<file path="src/rtl/barrier_client_if.sv">
// Barrier participant bus: groups the scheduler-facing request/status lines
// and the collector-facing arrive/id/generation lines of one barrier_client.
//   bar_req      : per-warp BAR request pulse (from warp scheduler)
//   gen_in       : generation broadcast (from collector)
//   arrive, id   : arrival strobe and collector id (to collector)
//   waiting      : per-warp stall indication (to warp scheduler)
//   warp_release : per-warp one-cycle resume pulse (to warp scheduler)
// Modport master is the barrier_client side; slave is its environment.
interface barrier_client_if #(
  parameter int unsigned N_WARPS   = 8,
  parameter int unsigned ID_WIDTH  = 5,
  parameter int unsigned GEN_WIDTH = 8
);

  logic [N_WARPS-1:0]   bar_req;
  logic [GEN_WIDTH-1:0] gen_in;
  logic                 arrive;
  logic [ID_WIDTH-1:0]  id;
  logic [N_WARPS-1:0]   waiting;
  logic [N_WARPS-1:0]   warp_release;

  modport master (
    input  bar_req,
    input  gen_in,
    output arrive,
    output id,
    output waiting,
    output warp_release
  );

  modport slave (
    output bar_req,
    output gen_in,
    input  arrive,
    input  id,
    input  waiting,
    input  warp_release
  );

endinterface

</file>
<file path="src/rtl/barrier_client.sv">
// Participant-side barrier endpoint. Collects BAR requests from N_WARPS local
// warps, serializes them round-robin into one-per-cycle arrive/id strobes for
// the central collector, stalls each arrived warp until the collector's
// generation broadcast moves away from the value seen at arrival, then pulses
// a one-cycle per-warp release.
// Ports:
//   clk, rst_n : clock, asynchronous active-low reset
//   bif        : barrier_client_if.master (bar_req, gen_in in;
//                arrive, id, waiting, warp_release out)
module barrier_client #(
  parameter int unsigned N_WARPS   = 8,
  parameter int unsigned ID_WIDTH  = 5,
  parameter int unsigned ID_BASE   = 0,
  parameter int unsigned GEN_WIDTH = 8
) (
  input  logic             clk,
  input  logic             rst_n,
  barrier_client_if.master bif
);

  localparam int unsigned IDX_W = (N_WARPS > 1) ? $clog2(N_WARPS) : 1;

  localparam logic [1:0] ST_IDLE = 2'd0;
  localparam logic [1:0] ST_PEND = 2'd1;
  localparam logic [1:0] ST_ARRV = 2'd2;
  localparam logic [1:0] ST_WAIT = 2'd3;

  logic [N_WARPS-1:0][1:0]           state_q, state_d;
  logic [N_WARPS-1:0][GEN_WIDTH-1:0] gen_cap_q, gen_cap_d;
  logic [IDX_W-1:0]                  ptr_q, ptr_d;
  logic                              arrive_q, arrive_d;
  logic [ID_WIDTH-1:0]               id_q, id_d;
  logic [N_WARPS-1:0]                rel_q, rel_d;

  logic [N_WARPS-1:0]                pend_c;
  logic [N_WARPS-1:0]                waiting_c;
  logic                              grant_vld_c;
  logic [IDX_W-1:0]                  grant_idx_c;
  logic [IDX_W-1:0]                  cand_c;

  // Per-warp status decode
  always_comb begin
    pend_c    = '0;
    waiting_c = '0;
    for (int w = 0; w < N_WARPS; w++) begin
      pend_c[w]    = (state_q[w] == ST_PEND);
      waiting_c[w] = (state_q[w] != ST_IDLE);
    end
  end

  // Round-robin arbiter: first PEND warp at or after ptr_q, wrapping.
  // ptr_q holds the index one past the last grant; N_WARPS is a power of
  // two so the wrap is plain truncation.
  always_comb begin
    grant_vld_c = 1'b0;
    grant_idx_c = '0;
    cand_c      = '0;
    for (int i = 0; i < N_WARPS; i++) begin
      cand_c = ptr_q + IDX_W'(i);
      if (!grant_vld_c && pend_c[cand_c]) begin
        grant_vld_c = 1'b1;
        grant_idx_c = cand_c;
      end
    end
  end

  // Next-state and registered-output logic
  always_comb begin
    state_d   = state_q;
    gen_cap_d = gen_cap_q;
    ptr_d     = ptr_q;
    arrive_d  = 1'b0;
    id_d      = '0;
    rel_d     = '0;

    for (int w = 0; w < N_WARPS; w++) begin
      case (state_q[w])
        ST_IDLE: begin
          if (bif.bar_req[w]) begin
            state_d[w] = ST_PEND;
          end
        end
        ST_PEND: begin
          if (grant_vld_c && (grant_idx_c == IDX_W'(w))) begin
            state_d[w] = ST_ARRV;
          end
        end
        ST_ARRV: begin
          // Capture the generation seen during the arrival cycle; a collector
          // update on this same edge is therefore detected next cycle.
          state_d[w]   = ST_WAIT;
          gen_cap_d[w] = bif.gen_in;
        end
        ST_WAIT: begin
          // Inequality rather than ordering so counter wrap still releases
          if (bif.gen_in != gen_cap_q[w]) begin
            state_d[w] = ST_IDLE;
            rel_d[w]   = 1'b1;
          end
        end
        default: begin
          state_d[w] = ST_IDLE;
        end
      endcase
    end

    // The granted warp is the only one in ARRV next cycle, so the strobe
    // is registered alongside its state transition.
    if (grant_vld_c) begin
      arrive_d = 1'b1;
      id_d     = ID_WIDTH'(ID_BASE) + ID_WIDTH'(grant_idx_c);
      ptr_d    = grant_idx_c + IDX_W'(1);
    end
  end

  // State and output registers
  always_ff @(posedge clk or negedge rst_n) begin
    if (!rst_n) begin
      state_q   <= '0;
      gen_cap_q <= '0;
      ptr_q     <= '0;
      arrive_q  <= 1'b0;
      id_q      <= '0;
      rel_q     <= '0;
    end else begin
      state_q   <= state_d;
      gen_cap_q <= gen_cap_d;
      ptr_q     <= ptr_d;
      arrive_q  <= arrive_d;
      id_q      <= id_d;
      rel_q     <= rel_d;
    end
  end

  assign bif.arrive       = arrive_q;
  assign bif.id           = id_q;
  assign bif.warp_release = rel_q;
  assign bif.waiting      = waiting_c;

endmodule
</file>
<file path="src/flat_wrapper.sv">
// flat-port wrapper written by rule: the top's interface ports become plain ports
module barrier_client_flat 
#(
  parameter int unsigned N_WARPS   = 8,
  parameter int unsigned ID_WIDTH  = 5,
  parameter int unsigned ID_BASE   = 0,
  parameter int unsigned GEN_WIDTH = 8
)
  (clk, rst_n, bif_bar_req, bif_gen_in, bif_arrive, bif_id, bif_waiting, bif_warp_release);
  barrier_client_if #(.N_WARPS(N_WARPS), .ID_WIDTH(ID_WIDTH), .GEN_WIDTH(GEN_WIDTH)) bif_i ();
  input  logic clk;
  input  logic rst_n;
  input wire logic [$bits(bif_i.bar_req)-1:0] bif_bar_req;
  input wire logic [$bits(bif_i.gen_in)-1:0] bif_gen_in;
  output wire logic [$bits(bif_i.arrive)-1:0] bif_arrive;
  output wire logic [$bits(bif_i.id)-1:0] bif_id;
  output wire logic [$bits(bif_i.waiting)-1:0] bif_waiting;
  output wire logic [$bits(bif_i.warp_release)-1:0] bif_warp_release;
  assign bif_i.bar_req = bif_bar_req;
  assign bif_i.gen_in = bif_gen_in;
  assign bif_arrive = bif_i.arrive;
  assign bif_id = bif_i.id;
  assign bif_waiting = bif_i.waiting;
  assign bif_warp_release = bif_i.warp_release;
  barrier_client #(.N_WARPS(N_WARPS), .ID_WIDTH(ID_WIDTH), .ID_BASE(ID_BASE), .GEN_WIDTH(GEN_WIDTH)) u_core (.clk(clk), .rst_n(rst_n), .bif(bif_i));
endmodule
</file>
<file path="config.mk">
export PLATFORM = ihp-sg13g2
export DESIGN_NAME = barrier_client_flat
export DESIGN_NICKNAME = d
export VERILOG_FILES = /design/src/rtl/barrier_client_if.sv /design/src/rtl/barrier_client.sv /design/src/flat_wrapper.sv
export SDC_FILE = /design/constraint.sdc
export NUM_CORES = 1
export LEC_CHECK = 0
export ABC_CLOCK_PERIOD_IN_PS = 2200
export BUFFER_PORTS_ARGS = -buffer_cell sg13g2_buf_2
export CORE_ASPECT_RATIO = 1.75
export CORE_UTILIZATION = 49
export CTS_CLUSTER_SIZE = 5
export DETAILED_ROUTE_END_ITERATION = 6
export GPL_TIMING_DRIVEN = 1
export PLACE_DENSITY = 0.67
export SYNTH_ARGS = -nofsm -noshare
export SYNTH_HDL_FRONTEND = slang
export SYNTH_SLANG_ARGS = --single-unit
export TNS_END_PERCENT = 30
</file>
<file path="constraint.sdc">
create_clock -name clk -period 2.2 [get_ports clk]
set_input_delay 0.44 -clock clk [delete_from_list [all_inputs] [get_ports clk]]
set_output_delay 0.44 -clock clk [all_outputs]
set_load 0.05 [all_outputs]
</file>
Word level (Yosys, flattened, before mapping):

Index checks and enable logic that the tools add are counted.

* add/sub/neg operators: 8
* $mul: 0
* divide/modulo/power cells: 0
* magnitude comparators: 8
* eq/ne operators: 63
* shifts and indexed selects: 0
* muxes and demuxes: 82
* bitwise gates (word level): 0
* reduce and logical (&&, ||, !) cells: 47

Operators by type and width (count)
* 8-bit inequality test: 8
* 2-bit case mux with 4 select lines: 8
* 2-bit two-way mux: 24
* 1-bit two-way mux: 33
* 2-bit == test (second input constant): 16
* 3-bit by 4-bit < comparator with 1-bit output (second input constant): 8
* 2-bit inequality test (second input constant): 16
* 3-bit two-way mux: 9
* 1-bit binary-select mux with 3-bit select: 8
* 3-bit AND reduction: 8
* 2-bit by 1-bit == test with 1-bit output (second input constant): 8
* 2-bit zero test: 8
* 2-bit by 1-bit inequality test with 1-bit output (second input constant): 8
* 2-bit nonzero test: 8
* 1-bit logical AND: 15
* 3-bit adder (second input constant): 4
* 3-bit == test (second input constant): 4
* 1-bit zero test: 7
* 3-bit by 1-bit adder with 3-bit output (second input constant): 2
* 3-bit by 2-bit adder with 3-bit output (second input constant): 2
* 3-bit by 2-bit == test with 1-bit output (second input constant): 2
* 3-bit by 1-bit == test with 1-bit output (second input constant): 1
* 3-bit zero test: 1

* register bits: 95
* latch bits: 0
* bits in writable memories: 0
* bits in read-only memories: 0
* bits of input ports: 18
* output and inout bits: 22
* word-level logic and storage cells: 228
* memories kept: 0

Depth between registers and ports, before layout:

Gate-level depths: netlist of the first run.

* depth after elaboration: 29
* depth in mapped cells: 12
* mapped depth without buffers: 9

Worst setup path before layout of the first run:

Ideal clock, no wire load.

* path type: register to register
* start point: reg u_core.ptr_q[0]
* end point: reg u_core.ptr_q[2]
* library setup time: 122 ps
* arrival: 1620 ps
* required time: 2078 ps
* path slack: 458 ps
* cell stages (with the launch flop): 12
* buffers on the path: 2
* clock period less this slack: 1742 ps
* cells stage by stage: dfrbpq_1 -> buf_16 -> inv_4 -> mux4_1 -> mux2_1 -> buf_4 -> nor3_2 -> a22oi_1 -> and2_1 -> and2_2 -> nor3_2 -> mux2_1

* word-level cells in the longest chain between the ends: 25
* elaborated cells between the ends (all ways): 54
* classes of those cells: add/sub: 8; mux: 32; reduce/logical: 14

RTL lines
* start, declared: line barrier_client.sv:30 `logic [IDX_W-1:0] ptr_q, ptr_d;`
* start signal, assigned: line barrier_client.sv:128 `ptr_q <= ptr_d;`
* branches (longest 25 deep; another with 3-bit by 1-bit adder with 3-bit output)

Several ways; the timed one is not identified. The select of a mux whose other input is x is not followed.
A chain may end at the register's enable or synchronous reset.

Worst setup path in the final report of the first run:

* start point: reg u_core.ptr_q[2]
* end point: reg u_core.ptr_q[2]

The elaborated chain is that of the path after synthesis.

==> flow_summary.toml, run 1 <==
[grt]
grt_usage_pct = 7.96
grt_pass1_vias = 4147
antenna_found_initial = 0
grt_pass1_wl_um = 28700
grt_remaining_overflow = 0
grt_max_degree = 17

[clock_tree]
cts_tree = "done"
insertion_delay_ps = 290
postCtsSetupBuffers = 0
htreeDepth = 4
cts.path.max_buffers = 2
cts.clk_slew.worst_paths_ps = 30
cts-root-buf = "buf_8"
cts_sinks = 95
numCtsBuffers = 17
hold_buffers = 0

[sta]
rsz0062_at_grt = "no"
fin_skew_ps = 7.34
min_period_ps = 2020
drv_fanout = 1
max_freq_mhz = 494
tightest_slew_ps = 364
slew_headroom_pct = 85.5
setup_viol = 0
hold_viol_final = 0
worst_slack_ps = 177
tns_ps = 0
post-route-period-util_pct = 92.0
slew_viol_final = 0

[synth]
yosys-top-cells-count = "dfrbpq_1 (95), mux2_1 (77), xor2_1 (49)"
yosysMostFrequentCell = "dfrbpq_1"
synth-simple-area-share_pct = 13.1
ys_types = 36
netlist_instances = 497
synth_seq_cells = 95
synth_compound_area_share_pct = 5.27
synth_mux_area_share_pct = 20.2
ys_warn_count = 1
synth_xor_area_share_pct = 9.71
synth_comb_area_leader = "multiplexers"
avgSynthCellArea_um2 = 20.1
synth-main-ff-cell = "dfrbpq_1"
synthDominantCellAreaShare_pct = 46.5
post-synth-top-area-cell = "dfrbpq_1"
yosys-top-cells-area = "dfrbpq_1 (46%), mux2_1 (14%), xor2_1 (7.1%)"
synth_area_um2 = 10000
ys_seq_area_share_pct = 46.5

[finish]
finish.instance_area_um2 = 11200
finalNetCount = 600
antenna_cells = 0
nFillCells = 1040
drive_above_1_share_pct = 15.5
area_growth_pct = 11.8
multi_input_area_um2 = 4850
seq_area_um2 = 4660

[critical_path]
cp_data_required_time_ps = 2370
ff2ff_path_depth = 10
critPathMaxFanout = 8
r2r-start = "u_core.ptr_q[2]"
crit_type = "reg -> reg"
r2r-end = "u_core.ptr_q[2]"
arrival_ps = 2190
crit_path_end_kind = "register"
r2r_slack_ps = 180
startpoint_type = "register"

[route]
drtAntennaViolNets = 0
wl_per_cell_um = 31.5
vias_per_cell = 6.85
dr.pass1.iters = 4
metal3WireLength_um = 6700
drt_iter0_markers = 267
wirelength_metal2_um = 10500
drc_errors = 0
drt-total-wl_um = 18300
wl_metal4_um = 1090
vias = 3979

[floorplanning]
die_area_um2 = 32100
row_count = 49
start_util_pct = 50.3
tap_cells = 0
die_width_um = 143
ios = 40
core_area_um2 = 19900
die_y_um = 224

[hold_path]
hp-start = "u_core.gen_cap_q[1]"
hp-class = "reg -> reg"
hold_depth = 1
min_to = "u_core.gen_cap_q[1]"

[placed_design]
port_buffers = 37
place_area_um2 = 10400
place_ws_ps = 132
hpwl_um = 14300
place.gp.congestion = 0.537

[run]
drv_cap = 0

[status]
status = "finished with violations"
failed_checks = "max-fanout violations"
-- repair_timing --
action,in CTS,in global routing
gates resized for setup,0,6
hold endpoints to repair,0,0
setup endpoints to repair,0,8
-- per-layer routing --
metal / up-vias / global-route usage (%) / part of all wire, %
Metal5: - / 0 / 0.11
Metal4: 4 / 0.837 / 5.9
Metal3: 114 / 10.4 / 37
Metal2: 1867 / 21.7 / 57
Metal1: 1994 / - / -
-- metrics by stage --
stage / hold slack, ps / instances / utilization, %
floorplan: 291 / 498 / -
global placement: 315 / 563 / 52.3
detailed placement: 318 / 563 / 52.3
CTS: 321 / 581 / 56.1
global route: 307 / 581 / 56.2
finish: 325 / 581 / 56.2
-- registers in the layout, summed over array words and instances (netlist names) --
register	cells
u_core.gen_cap_q	64
u_core.bif.id	3
u_core.bif.warp_release	8
u_core.bif.arrive	1
u_core.state_q	16
u_core.ptr_q	3
-- final cells by class --
type,instances,share of cell area (%)
flip-flops and latches,95,41.6
inverters,8,0.503
clock buffers,17,6.69
repair buffers,106,7.68
tie cells,2,0.130
multi-input cells,352,43.3
clock inverters,1,0.0486
-- worst max path at each step --
stage                            from                  to  slack, ps  cells after the start
floorplan             u_core.ptr_q[0]     u_core.ptr_q[2]        460                     11
global placement      u_core.ptr_q[0]  u_core.state_q[15]        160                     12
detailed placement    u_core.ptr_q[0]     u_core.ptr_q[2]        130                     11
CTS                   u_core.ptr_q[0]     u_core.ptr_q[2]        100                     11
global route        u_core.state_q[3]   u_core.state_q[6]         40                     11
finish                u_core.ptr_q[2]     u_core.ptr_q[2]        180                     10
-- placed cells by master (no fill, tap or decap), types with 2 or more instances in the layout --
cell / netlist / routed
inv_1: 5 / 6
nand2b_1: 24 / 24
nand3_1: 6 / 6
nor4_1: 16 / 16
dfrbpq_2: 0 / 2
or2_1: 10 / 10
nand2_1: 20 / 20
a22oi_1: 7 / 7
o21ai_1: 15 / 15
tielo: 1 / 2
xnor2_1: 18 / 18
nand2_2: 2 / 2
nor3_2: 4 / 4
a21oi_1: 18 / 18
buf_2: 5 / 46
dfrbpq_1: 95 / 93
nor2_1: 23 / 23
mux4_1: 16 / 16
nor2b_1: 5 / 3
xor2_1: 49 / 49
nand4_1: 5 / 5
a21o_1: 4 / 4
buf_16: 2 / 16
mux2_1: 77 / 77
nor2_2: 4 / 4
inv_4: 2 / 2
buf_1: 27 / 59
nor4_2: 2 / 2
and2_1: 3 / 3
nor2b_2: 5 / 7
a221oi_1: 7 / 7
nor3_1: 10 / 10
-- worst max-delay path, stage by stage, from the launching register on --
cell and delay [ps]:
dfrbpq_1 280, buf_2 200, mux4_1 170, mux2_1 220, nor4_2 220, nor3_1 100, buf_1 110, a22oi_1 100
nand2_1 110, nor3_2 200, mux2_1 200
-- cell families after synthesis --
family,after synthesis
compound gates,51
xor+xnor,67
buf+inv,49
flops,95
mux,94
other cells,1
simple gates,140
Power of run 1 is left out: the tool's default activity adds up to more than one toggle a clock period on the data nets, which glitch-free logic cannot reach.
==> run 2: changes to the inputs <==
Settings changed: GPL_TIMING_DRIVEN 1 to 0.
==> flow_summary.toml, run 2 (same netlist as run 1, synthesis figures left out) <==
[grt]
grt_remaining_overflow = 0
grt_pass1_wl_um = 31300
grt_pass1_vias = 4201
grt_max_degree = 17
grt_usage_pct = 9.09
antenna_found_initial = 0

[finish]
nFillCells = 987
area_growth_pct = 16.9
final_common_cell = "dfrbpq_1"
finalNetCount = 629
antenna_cells = 0
final_cell_count_no_fill = 610
most-common-layout-cells = "dfrbpq_1 (91), buf_1 (79), mux2_1 (75), xor2_1 (49), buf_2 (40)"
seq_area_um2 = 4660
multi_input_area_um2 = 4920
top_register = "u_core.gen_cap_q"
largest_reg_flops = 64
drive_above_1_share_pct = 18.7
final_util_pct = 58.8

[sta]
setup_viol = 0
drv_fanout = 1
hold_ws_ps = 325
tns_ps = 0
slew_headroom_pct = 87.5
min_period_ps = 2130
fin_skew_ps = 4.91
max_freq_mhz = 470
hold_viol_final = 0
tightest_slew_ps = 312
post-route-period-util_pct = 96.7
slew_viol_final = 0

[route]
drt_iter0_markers = 385
drc_errors = 0
vias = 4275
wl_per_cell_um = 34.9
drtAntennaViolNets = 0
dr.pass1.iters = 4
drt-total-wl_um = 21300
wl_metal4_um = 2080
vias_per_cell = 7.01
metal3WireLength_um = 7250
wirelength_metal2_um = 12000

[critical_path]
crit_path_end_kind = "register"
arrival_ps = 2310
r2r_slack_ps = 70
critPathMaxFanout = 8
r2r-end = "u_core.ptr_q[2]"
ff2ff_path_depth = 12
startpoint_type = "register"
startpoint = "u_core.ptr_q[0]"
cp_data_required_time_ps = 2380
r2r-start = "u_core.ptr_q[0]"
crit_type = "reg -> reg"

[clock_tree]
cts_sinks = 95
cts.clk_slew.worst_paths_ps = 30
cts.path.max_buffers = 2
hold_buffers = 0
htreeDepth = 4
cts-root-buf = "buf_8"
insertion_delay_ps = 290
cts_tree = "done"
numCtsBuffers = 17

[run]
drv_cap = 0

[placed_design]
port_buffers = 29
hpwl_um = 16200
place.gp.congestion = 0.522
dp.cells = 561

[floorplanning]
row_count = 49
die_y_um = 224
die_width_um = 143
ios = 40
die_area_um2 = 32100
tap_cells = 0
core_area_um2 = 19900
start_util_pct = 50.3

[hold_path]
hp-start = "u_core.gen_cap_q[12]"
min_to = "u_core.gen_cap_q[12]"
hp-class = "reg -> reg"
hold_depth = 1

[status]
status = "finished with violations"
failed_checks = "max-fanout violations"
run 2: changes by cell type in the layout (fill, tap and decap cells not counted), sizes merged:
cell | previous run | this run
buf | 123 | 152
run 2: worst max-delay path: stages (launching register included):
cell and delay [ps]:
dfrbpq_1 200, buf_16 90, inv_4 80, buf_4 140
buf_4 150, mux4_1 240, mux2_1 130, nor4_2 250
nor2_2 100, and2_1 110, and2_2 110, nor3_2 200
mux2_1 200
run 2: area by class of cell:
cell class	count	area share [%]
Inverter	8	0.558
Multi-Input combinational cell	352	42.1
Clock buffer	17	6.40
Sequential cell	95	39.8
Timing Repair Buffer	94	6.94
Tie cell	2	0.124
Buffer	41	4.03
Clock inverter	1	0.0465
run 2: metrics by stage:
stage	worst slack, ps	area (um^2)
after detailed placement	-538	10500
final	73.6	11700
after floorplan	458	10000
after global placement	-154	10300
after global routing	-1.84	11700
after CTS	6.38	11500
run 2: how the worst max path moves through the flow:
stage                          to  cells past startpoint
2_1_floorplan     u_core.ptr_q[2]                     11
3_3_place_gp   u_core.state_q[15]                     12
3_5_place_dp   u_core.state_q[15]                     14
4_1_cts           u_core.ptr_q[2]                     12
5_1_grt         u_core.state_q[1]                     15
6_report          u_core.ptr_q[2]                     12
run 2: layer usage:
layer | part of all wire (%) | track usage (%)
Metal5 | 0 | 0
Metal4 | 9.8 | 1.87
Metal2 | 56 | 25.1
Metal3 | 34 | 10.9
run 2: repair_timing:
action	in CTS	in global routing
pin swaps	10	12
gates resized for setup	17	22
setup buffers	14	17
setup endpoints to repair	20	18
Power of run 2 is left out for the same reason.
